## src/rtl/eq_band_scheduler_if.sv

```systemverilog
// Control bundle between the sample strobe source and the shared-MAC band scheduler.
// The master modport drives the strobes. The slave modport is the scheduler side.
interface eq_band_scheduler_if #(
   parameter int BAND_W = 3,
   parameter int TAP_W  = 6
);
   logic              clk_enable;
   logic              sample_valid;
   logic              busy;
   logic [BAND_W-1:0] band_sel;
   logic [TAP_W-1:0]  tap_addr;
   logic              mac_clear;
   logic              mac_en;
   logic              band_done;
   logic              frame_done;
   logic              overrun;

   modport master (
      output clk_enable, sample_valid,
      input  busy, band_sel, tap_addr, mac_clear, mac_en, band_done, frame_done, overrun
   );

   modport slave (
      input  clk_enable, sample_valid,
      output busy, band_sel, tap_addr, mac_clear, mac_en, band_done, frame_done, overrun
   );
endinterface

```

## src/rtl/eq_band_scheduler.sv

```systemverilog
// Frame-aware sequencer for the equalizer's shared MAC: for each sample it runs
// clear / tap sweep / flush for every band, then signals frame completion.
module eq_band_scheduler #(
   parameter int NUM_BANDS = 8,
   parameter int NUM_TAPS  = 64,
   parameter int TAP_W     = 6,
   parameter int BAND_W    = 3
) (
   input logic               clk,
   input logic               rst,
   eq_band_scheduler_if.slave bus
);
   localparam logic [TAP_W-1:0]  LAST_TAP  = TAP_W'(NUM_TAPS - 1);
   localparam logic [BAND_W-1:0] LAST_BAND = BAND_W'(NUM_BANDS - 1);

   typedef enum logic [2:0] {IDLE, CLEAR, RUN, FLUSH, DONE} state_t;

   state_t            state;
   logic              busy;
   logic [BAND_W-1:0] band_sel;
   logic [TAP_W-1:0]  tap_addr;
   logic              mac_clear;
   logic              mac_en;
   logic              band_done;
   logic              frame_done;
   logic              overrun;

   // Outputs are written on the transition into each state, so they always
   // match the state register without any decode after the flops.
   always_ff @(posedge clk or posedge rst) begin
      if (rst) begin
         state      <= IDLE;
         busy       <= 1'b0;
         band_sel   <= '0;
         tap_addr   <= '0;
         mac_clear  <= 1'b0;
         mac_en     <= 1'b0;
         band_done  <= 1'b0;
         frame_done <= 1'b0;
         overrun    <= 1'b0;
      end else if (bus.clk_enable) begin
         overrun <= bus.sample_valid && (state != IDLE);
         case (state)
            IDLE: begin
               if (bus.sample_valid) begin
                  state     <= CLEAR;
                  busy      <= 1'b1;
                  band_sel  <= '0;
                  tap_addr  <= '0;
                  mac_clear <= 1'b1;
               end
            end
            CLEAR: begin
               state     <= RUN;
               tap_addr  <= '0;
               mac_clear <= 1'b0;
               mac_en    <= 1'b1;
            end
            RUN: begin
               if (tap_addr == LAST_TAP) begin
                  state     <= FLUSH;
                  tap_addr  <= '0;
                  mac_en    <= 1'b0;
                  band_done <= 1'b1;
               end else begin
                  tap_addr <= tap_addr + 1'b1;
               end
            end
            FLUSH: begin
               band_done <= 1'b0;
               if (band_sel == LAST_BAND) begin
                  state      <= DONE;
                  frame_done <= 1'b1;
               end else begin
                  state     <= CLEAR;
                  band_sel  <= band_sel + 1'b1;
                  mac_clear <= 1'b1;
               end
            end
            DONE: begin
               state      <= IDLE;
               busy       <= 1'b0;
               band_sel   <= '0;
               frame_done <= 1'b0;
            end
            default: begin
               state      <= IDLE;
               busy       <= 1'b0;
               band_sel   <= '0;
               tap_addr   <= '0;
               mac_clear  <= 1'b0;
               mac_en     <= 1'b0;
               band_done  <= 1'b0;
               frame_done <= 1'b0;
            end
         endcase
      end
   end

   assign bus.busy       = busy;
   assign bus.band_sel   = band_sel;
   assign bus.tap_addr   = tap_addr;
   assign bus.mac_clear  = mac_clear;
   assign bus.mac_en     = mac_en;
   assign bus.band_done  = band_done;
   assign bus.frame_done = frame_done;
   assign bus.overrun    = overrun;
endmodule

```

## src/flat_wrapper.sv

```systemverilog
// flat-port wrapper written by rule: the top's interface ports become plain ports
module eq_band_scheduler_flat 
#(
   parameter int NUM_BANDS = 8,
   parameter int NUM_TAPS  = 64,
   parameter int TAP_W     = 6,
   parameter int BAND_W    = 3
)
  (clk, rst, bus_clk_enable, bus_sample_valid, bus_busy, bus_band_sel, bus_tap_addr, bus_mac_clear, bus_mac_en, bus_band_done, bus_frame_done, bus_overrun);
  eq_band_scheduler_if #(.BAND_W(BAND_W), .TAP_W(TAP_W)) bus_i ();
  input logic clk;
  input logic rst;
  input wire logic [$bits(bus_i.clk_enable)-1:0] bus_clk_enable;
  input wire logic [$bits(bus_i.sample_valid)-1:0] bus_sample_valid;
  output wire logic [$bits(bus_i.busy)-1:0] bus_busy;
  output wire logic [$bits(bus_i.band_sel)-1:0] bus_band_sel;
  output wire logic [$bits(bus_i.tap_addr)-1:0] bus_tap_addr;
  output wire logic [$bits(bus_i.mac_clear)-1:0] bus_mac_clear;
  output wire logic [$bits(bus_i.mac_en)-1:0] bus_mac_en;
  output wire logic [$bits(bus_i.band_done)-1:0] bus_band_done;
  output wire logic [$bits(bus_i.frame_done)-1:0] bus_frame_done;
  output wire logic [$bits(bus_i.overrun)-1:0] bus_overrun;
  assign bus_i.clk_enable = bus_clk_enable;
  assign bus_i.sample_valid = bus_sample_valid;
  assign bus_busy = bus_i.busy;
  assign bus_band_sel = bus_i.band_sel;
  assign bus_tap_addr = bus_i.tap_addr;
  assign bus_mac_clear = bus_i.mac_clear;
  assign bus_mac_en = bus_i.mac_en;
  assign bus_band_done = bus_i.band_done;
  assign bus_frame_done = bus_i.frame_done;
  assign bus_overrun = bus_i.overrun;
  eq_band_scheduler #(.NUM_BANDS(NUM_BANDS), .NUM_TAPS(NUM_TAPS), .TAP_W(TAP_W), .BAND_W(BAND_W)) u_core (.clk(clk), .rst(rst), .bus(bus_i));
endmodule
```

## config.mk

```make
export PLATFORM = asap7
export DESIGN_NAME = eq_band_scheduler_flat
export DESIGN_NICKNAME = d
export VERILOG_FILES = /design/src/rtl/eq_band_scheduler_if.sv /design/src/rtl/eq_band_scheduler.sv /design/src/flat_wrapper.sv
export SDC_FILE = /design/constraint.sdc
export NUM_CORES = 1
export LEC_CHECK = 0
export ABC_AREA = 1
export BUFFER_PORTS_ARGS = -buffer_cell BUFx2_ASAP7_75t_R
export CAP_MARGIN = 20
export CORE_MARGIN = 1.2
export CORE_UTILIZATION = 50
export CORNER = TC
export CTS_BUF_LIST = BUFx2_ASAP7_75t_R
export DETAILED_ROUTE_END_ITERATION = 16
export PLACE_DENSITY = 0.72
export SYNTH_ARGS = -nofsm -noshare
export SYNTH_HDL_FRONTEND = slang
export SYNTH_SLANG_ARGS = --single-unit
```

## constraint.sdc

```tcl
# times in ps, capacitances in fF
create_clock -name clk -period 439 [get_ports clk]
set_clock_uncertainty 15 [all_clocks]
set_input_delay 87.8 -clock clk [delete_from_list [all_inputs] [get_ports clk]]
set_output_delay 87.8 -clock clk [all_outputs]
set_load 2 [all_outputs]
```

==> flow_results.xml, run 1 <==
<?xml version="1.0" encoding="UTF-8"?>
<metrics>
  <group name="yosys">
    <metric name="netlist_instances" unit="">147</metric>
    <metric name="syn_area" unit="um2">18.8</metric>
    <metric name="synth_top_area_cells" unit="">DFFASRHQNx1_ASAP7_75t_R (36%), NAND2x1_ASAP7_75t_R (14%), OAI21x1_ASAP7_75t_R (9.3%)</metric>
    <metric name="yosys.cell_types.count" unit="">24</metric>
    <metric name="synth_top_cell_area_share" unit="%">36.3</metric>
    <metric name="yosysWarnings" unit="">1</metric>
    <metric name="syn_area_per_cell" unit="um2">0.128</metric>
    <metric name="netlist.top_cell.by_area" unit="">DFFASRHQNx1_ASAP7_75t_R</metric>
    <metric name="synth_seq_area_share" unit="%">36.3</metric>
    <metric name="synth-seq-cells" unit="">18</metric>
  </group>
  <group name="placed_design">
    <metric name="post_dp_hpwl" unit="um">253</metric>
    <metric name="globalplace.congestion" unit="">0.482</metric>
    <metric name="numPlacedInstances" unit="">222</metric>
    <metric name="port_buffer_count" unit="">18</metric>
  </group>
  <group name="routing">
    <metric name="detail_route.iter0.violations" unit="">29</metric>
    <metric name="routed-via-count" unit="">1258</metric>
    <metric name="viasPerCell" unit="">5.59</metric>
    <metric name="drt_wl_total" unit="um">307</metric>
    <metric name="drt_first_pass_iters" unit="">2</metric>
    <metric name="postRouteAntennaNets" unit="">0</metric>
    <metric name="routedWlPerCell" unit="um">1.36</metric>
    <metric name="drc_violations_left" unit="">0</metric>
  </group>
  <group name="cts">
    <metric name="clk_latency" unit="ps">44</metric>
    <metric name="postCtsSetupBuffers" unit="">0</metric>
    <metric name="cts-hold-fix-buffers" unit="">0</metric>
    <metric name="cts.repair.resized" unit="">0</metric>
    <metric name="clock_root_cell" unit="">BUFx2_ASAP7_75t_R</metric>
    <metric name="cts.sinks" unit="">18</metric>
    <metric name="h-tree-depth" unit="">1</metric>
    <metric name="cts_buffer_depth" unit="">2</metric>
    <metric name="tritoncts" unit="">built</metric>
    <metric name="clock_buffer_count_from_cts" unit="">3</metric>
    <metric name="path_clk_slew" unit="ps">30</metric>
  </group>
  <group name="global_route">
    <metric name="globalRouteOverflowTotal" unit="">0</metric>
    <metric name="grt_first_pass_wirelength" unit="um">523</metric>
    <metric name="grt_max_degree" unit="">19</metric>
    <metric name="number_of_global_route_vias_before_repair" unit="">1283</metric>
    <metric name="grt_usage" unit="%">5.72</metric>
  </group>
  <group name="timing">
    <metric name="final_period_minus_worst_setup_slack" unit="ps">333</metric>
    <metric name="clock.fmax" unit="GHz">3.00</metric>
    <metric name="fin_worst_hold_slack" unit="ps">41.2</metric>
    <metric name="maxSlewHeadroom" unit="%">52.1</metric>
    <metric name="finalMaxSlewViolations" unit="">0</metric>
    <metric name="setup_viol" unit="">0</metric>
    <metric name="setup_repair_after_global_routing_missed_its_margin" unit="">no</metric>
    <metric name="worst-slew-pin-transition" unit="ps">153</metric>
    <metric name="final_min_period_over_clock_period" unit="%">75.9</metric>
    <metric name="timing.setup.tns" unit="ps">0</metric>
    <metric name="hold_viol" unit="">0</metric>
  </group>
  <group name="critical_path">
    <metric name="critical_path.max_fanout" unit="">12</metric>
    <metric name="critPathMaxStageDelay" unit="ps">110</metric>
    <metric name="worst-endpoint-required" unit="ps">462</metric>
    <metric name="worst_setup_path_end_kind" unit="">flop</metric>
    <metric name="cp-start-kind" unit="">flop</metric>
    <metric name="critical_path.cell_chain" unit="">INVx3 &gt; NOR2x2 &gt; AOI21x1 &gt; NAND2x2 &gt; NAND2x1 &gt; OAI21x1</metric>
    <metric name="critPathLaunch" unit="">u_core.state[2]</metric>
    <metric name="crit_slowest_cell" unit="">DFFASRHQNx1_ASAP7_75t_R</metric>
    <metric name="r2r_start" unit="">u_core.state[2]</metric>
    <metric name="critPathArrivalTime" unit="ps">357</metric>
    <metric name="timing_worst_setup_path_type" unit="">reg -&gt; reg</metric>
  </group>
  <group name="power_and_ir_drop">
    <metric name="finalPower" unit="uW">242</metric>
    <metric name="power_leakage" unit="uW">0.0138</metric>
    <metric name="power.ir.vdd_worst" unit="uV">2750</metric>
    <metric name="pwr_density_cell" unit="mW/mm2">11000</metric>
  </group>
  <group name="run">
    <metric name="cap_violations" unit="">0</metric>
  </group>
  <group name="worst_hold_path">
    <metric name="timing.hold.worst.class" unit="">reg -&gt; reg</metric>
    <metric name="startpoint_of_the_lowest_slack_hold_path" unit="">u_core.bus.band_done</metric>
  </group>
  <group name="final_layout">
    <metric name="area_of_the_multi_input_gates" unit="um2">10.3</metric>
    <metric name="most_common_library_cell_in_the_layout_ignoring_fill_and_taps" unit="">NAND2x1_ASAP7_75t_R</metric>
    <metric name="postLayoutCoreUtil" unit="%">61.1</metric>
    <metric name="syn2layout_area_growth" unit="%">16.7</metric>
    <metric name="nNetsFinal" unit="">187</metric>
    <metric name="final_cell_mix" unit="">NAND2x1_ASAP7_75t_R (30), INVx1_ASAP7_75t_R (25), BUFx2_ASAP7_75t_R (21)</metric>
    <metric name="stdcell_count" unit="">225</metric>
    <metric name="num_antenna_cells" unit="">0</metric>
    <metric name="filler_cell_count" unit="">213</metric>
    <metric name="post_route_cells_drive_above_1_share" unit="%">17.7</metric>
    <metric name="sequential_cell_area" unit="um2">6.82</metric>
  </group>
  <group name="floorplan">
    <metric name="io_count" unit="">19</metric>
    <metric name="floorplan.die.height" unit="um">8.53</metric>
    <metric name="die_w" unit="um">8.53</metric>
    <metric name="floorplan.core_area" unit="um2">35.9</metric>
    <metric name="initial_utilization" unit="%">52.4</metric>
    <metric name="floorplan.die_area" unit="um2">72.8</metric>
    <metric name="num_rows" unit="">22</metric>
  </group>
  <group name="status">
    <metric name="run_status" unit="">complete, no violations</metric>
  </group>
</metrics>
[metrics by stage]
stage	setup slack, ps	cell area [um2]
floorplan	166	19.6
global route	95.6	22.0
CTS	108	22.0
finish	106	22.0
global placement	121	21.7
detailed placement	115	21.7
[cell families after synthesis]
kind of cell | after synthesis | share of synthesized area (%)
flops | 18 | 36.3
other cells | 1 | 0.233
compound gates | 26 | 15.7
buf+inv | 31 | 8.68
xor+xnor | 1 | 0.853
simple gates | 70 | 38.2
[cell type report]
class | count | area share [%]
inverter | 27 | 5.58
tie | 18 | 3.59
clock buffer | 3 | 0.996
sequential | 18 | 31.1
tap | 44 | 5.84
multi-input combinational | 97 | 46.9
timing repair buffer | 18 | 5.98
[path summary, 6_finish.rpt]
kind	depth (start not counted)	endpoint	slack [ps]
setup / recovery	6	u_core.bus.tap_addr[1]	106
hold / removal	1	u_core.bus.band_done	41
setup reg to reg	6	u_core.bus.tap_addr[1]	106
hold reg to reg	1	u_core.bus.band_done	41
max in group asynchronous	2	u_core.bus.tap_addr[1]	319
min in group asynchronous	2	u_core.bus.band_done	61
[worst max-delay path, delay by kind of cell, from the launching register on]
kind | cells | cell delay [ps]
simple gates | 3 | 98
compound gates | 2 | 69
flops | 1 | 110
buf+inv | 1 | 31
[per-layer routing]
metal / track usage (%) / wire length [um] / vias to the layer above
M4: 1.70 / 17 / 13
M3: 12.8 / 162 / 39
M1: - / - / 506
M2: 11.6 / 118 / 700
M7: 0 / 0 / -
M6: 0 / 0 / 0
M5: 1.53 / 8 / 0
[cells in the mapped netlist, drive strengths merged]
library cell / instances
OR3: 2
NAND3: 10
AOI21: 4
TIEHI: 1
NOR2: 17
DFFASRHQN: 18
BUF: 4
OAI22: 1
AND3: 1
AND4: 1
NOR3: 2
XNOR2: 1
OAI21: 15
AO32: 1
INV: 27
NAND2: 32
AO22: 1
AND2: 5
AO21: 4
[power by group]
group          switching [uW]  internal (uW)  total, uW
registers                16.7           59.1       75.9
clock network            14.0           7.15       21.2
logic                    94.1           51.3        145
[sequential cells by signal, summed over array words and instances (netlist names)]
register and cells:
u_core.bus.overrun 1, u_core.bus.mac_en 1, u_core.bus.frame_done 1, u_core.bus.mac_clear 1, u_core.bus.band_sel 3, u_core.bus.busy 1, u_core.bus.tap_addr 6, u_core.state 3
u_core.bus.band_done 1
Power figures use the tool's default switching activity.
==> run 2: changes to the inputs <==
==> constraint.sdc (replaced) <==
# times in ps, capacitances in fF
create_clock -name clk -period 320 [get_ports clk]
set_clock_uncertainty 15 [all_clocks]
set_input_delay 64 -clock clk [delete_from_list [all_inputs] [get_ports clk]]
set_output_delay 64 -clock clk [all_outputs]
set_load 2 [all_outputs]
==> run 2 against run 1 <==
  * Power grew 41%
  * Global-route usage increased by 0.28 points
  * Critical path depth unchanged
  * Highest routed layer unchanged
  * Worst hold slack worse by 19 ps
  * Die area stayed put
  * Combinational power increased by 46%
  * Sequential power up 32%
  * Cell area grew 2.0%
  * Clock power grew 39%
  * Largest power group unchanged
  * Via count is 1.5% higher
  * Cell count up 2.2%
==> flow_results.xml, run 2 (synthesis gave the netlist of run 1 again) <==
<?xml version="1.0" encoding="UTF-8"?>
<metrics>
  <group name="final_layout">
    <metric name="post_route_cells_drive_above_1_share" unit="%">19.9</metric>
    <metric name="largest_reg_flops" unit="">6</metric>
    <metric name="filler_cell_count" unit="">200</metric>
    <metric name="area_of_the_multi_input_gates" unit="um2">10.3</metric>
    <metric name="most_common_library_cell_in_the_layout_ignoring_fill_and_taps" unit="">NAND2x1_ASAP7_75t_R</metric>
    <metric name="sequential_cell_area" unit="um2">6.82</metric>
    <metric name="nNetsFinal" unit="">192</metric>
    <metric name="layout.cell_area.non_filler" unit="um2">22.4</metric>
    <metric name="postLayoutCoreUtil" unit="%">62.3</metric>
    <metric name="largest_register" unit="">u_core.bus.tap_addr</metric>
    <metric name="syn2layout_area_growth" unit="%">19.1</metric>
    <metric name="num_antenna_cells" unit="">0</metric>
    <metric name="stdcell_count" unit="">230</metric>
    <metric name="final_cell_mix" unit="">NAND2x1_ASAP7_75t_R (30), INVx1_ASAP7_75t_R (25), BUFx2_ASAP7_75t_R (21)</metric>
    <metric name="reg_top3" unit="">u_core.bus.tap_addr x6, u_core.bus.band_sel x3, u_core.state x3</metric>
  </group>
  <group name="timing">
    <metric name="setup_viol" unit="">0</metric>
    <metric name="maxSlewHeadroom" unit="%">51.3</metric>
    <metric name="worst-slew-pin-transition" unit="ps">156</metric>
    <metric name="final_period_minus_worst_setup_slack" unit="ps">288</metric>
    <metric name="timing.setup.tns" unit="ps">0</metric>
    <metric name="hold_viol" unit="">0</metric>
    <metric name="final_min_period_over_clock_period" unit="%">89.9</metric>
    <metric name="finalMaxSlewViolations" unit="">0</metric>
    <metric name="setup_repair_after_global_routing_missed_its_margin" unit="">no</metric>
    <metric name="fin_worst_hold_slack" unit="ps">22.2</metric>
    <metric name="clock.fmax" unit="GHz">3.48</metric>
  </group>
  <group name="critical_path">
    <metric name="critical_path.reg2reg.endpoint" unit="">u_core.bus.band_sel[1]</metric>
    <metric name="critPathMaxStageDelay" unit="ps">92</metric>
    <metric name="critical_path.cell_chain" unit="">INVx1 &gt; NAND3x1 &gt; NOR2x1 &gt; NOR2x1 &gt; NAND3x1 &gt; NAND2x1</metric>
    <metric name="critPathArrivalTime" unit="ps">300</metric>
    <metric name="r2r_start" unit="">u_core.state[0]</metric>
    <metric name="critical_path.max_fanout" unit="">6</metric>
    <metric name="timing_worst_setup_path_type" unit="">reg -&gt; reg</metric>
    <metric name="worst-endpoint-required" unit="ps">332</metric>
    <metric name="worst_setup_path_end_kind" unit="">flop</metric>
    <metric name="ff2ff_setup_slack" unit="ps">32</metric>
    <metric name="crit_slowest_cell" unit="">DFFASRHQNx1_ASAP7_75t_R</metric>
    <metric name="worst-r2r-cell-count" unit="">6</metric>
    <metric name="cp-start-kind" unit="">flop</metric>
  </group>
  <group name="placed_design">
    <metric name="numPlacedInstances" unit="">227</metric>
    <metric name="port_buffer_count" unit="">18</metric>
    <metric name="globalplace.congestion" unit="">0.478</metric>
    <metric name="placed_instance_area" unit="um2">22.2</metric>
    <metric name="post_dp_hpwl" unit="um">261</metric>
  </group>
  <group name="run">
    <metric name="cap_violations" unit="">0</metric>
  </group>
  <group name="global_route">
    <metric name="globalRouteOverflowTotal" unit="">0</metric>
    <metric name="grt_first_pass_wirelength" unit="um">556</metric>
    <metric name="grt_max_degree" unit="">19</metric>
    <metric name="grt_usage" unit="%">6.00</metric>
    <metric name="number_of_global_route_vias_before_repair" unit="">1289</metric>
  </group>
  <group name="routing">
    <metric name="drt_wl_total" unit="um">317</metric>
    <metric name="viasPerCell" unit="">5.55</metric>
    <metric name="drt_first_pass_iters" unit="">2</metric>
    <metric name="postRouteAntennaNets" unit="">0</metric>
    <metric name="drc_violations_left" unit="">0</metric>
    <metric name="routedWlPerCell" unit="um">1.38</metric>
    <metric name="detail_route.iter0.violations" unit="">19</metric>
    <metric name="routed-via-count" unit="">1277</metric>
  </group>
  <group name="worst_hold_path">
    <metric name="hold-path-cell-count" unit="">2</metric>
    <metric name="timing.hold.worst.class" unit="">in -&gt; reg</metric>
    <metric name="startpoint_of_the_lowest_slack_hold_path" unit="">bus_sample_valid</metric>
    <metric name="worstHoldEndpoint" unit="">u_core.bus.overrun</metric>
  </group>
  <group name="power_and_ir_drop">
    <metric name="pwr_density_cell" unit="mW/mm2">15300</metric>
    <metric name="power_leakage" unit="uW">0.0145</metric>
    <metric name="power.ir.vdd_worst" unit="uV">4630</metric>
  </group>
  <group name="floorplan">
    <metric name="die_w" unit="um">8.53</metric>
    <metric name="floorplan.die_area" unit="um2">72.8</metric>
    <metric name="initial_utilization" unit="%">52.4</metric>
    <metric name="io_count" unit="">19</metric>
    <metric name="floorplan.die.height" unit="um">8.53</metric>
    <metric name="floorplan.core_area" unit="um2">35.9</metric>
    <metric name="num_rows" unit="">22</metric>
  </group>
  <group name="cts">
    <metric name="cts.repair.resized" unit="">0</metric>
    <metric name="cts.sinks" unit="">18</metric>
    <metric name="cts_buffer_depth" unit="">2</metric>
    <metric name="tritoncts" unit="">built</metric>
    <metric name="cts-hold-fix-buffers" unit="">0</metric>
    <metric name="clock_root_cell" unit="">BUFx2_ASAP7_75t_R</metric>
    <metric name="clk_latency" unit="ps">44</metric>
    <metric name="h-tree-depth" unit="">1</metric>
    <metric name="clock_buffer_count_from_cts" unit="">3</metric>
    <metric name="postCtsSetupBuffers" unit="">0</metric>
    <metric name="path_clk_slew" unit="ps">30</metric>
  </group>
  <group name="status">
    <metric name="run_status" unit="">complete, no violations</metric>
  </group>
</metrics>
[run 2: metrics by stage]
stage / total power [uW] / setup WS [ps]
CTS: 345 / 32.4
finish: 342 / 32.4
floorplan: 280 / 47.1
global route: 358 / 20.8
global placement: 313 / 35.8
detailed placement: 315 / 34.4
[run 2: report_power, final]
group	switching (uW)	total, uW	leakage [uW]	internal [uW]
Combinational	134	212	0.0114	77.9
Clock	19.7	29.5	0.000205	9.82
Sequential	19.3	100	0.00287	81.1
[run 2: worst max path at each step]
stage	slack (ps)	to	startpoint
after floorplan	47	u_core.bus.tap_addr[4]	u_core.state[1]
after global placement	36	u_core.bus.tap_addr[2]	u_core.state[2]
after detailed placement	34	u_core.bus.band_sel[0]	u_core.state[0]
after CTS	32	u_core.bus.band_sel[0]	u_core.state[0]
after global routing	21	u_core.bus.tap_addr[3]	u_core.state[2]
final	32	u_core.bus.band_sel[1]	u_core.state[0]
[run 2: final cells by class]
| class | instances | share of cell area [%] |
|---|---|---|
| multi-input combinational | 97 | 46.0 |
| sequential | 18 | 30.5 |
| clock buffer | 3 | 0.977 |
| timing repair buffer | 23 | 7.81 |
| tap | 44 | 5.73 |
| inverter | 27 | 5.47 |
| tie | 18 | 3.52 |
[run 2: metal layers]
layer  part of all wire (%)  routed length, um  track usage [%]
M6                        0                  0                0
M3                       53                168             13.4
M2                       37                118             12.5
M4                      6.9                 22             1.64
M7                        0                  0                0
M5                      2.2                  7             1.41
[run 2: worst max-delay path: cells and delay by family, from the launching register on]
family / cells / cell delay, ps
buf+inv: 1 / 47
flops: 1 / 92
simple gates: 5 / 114
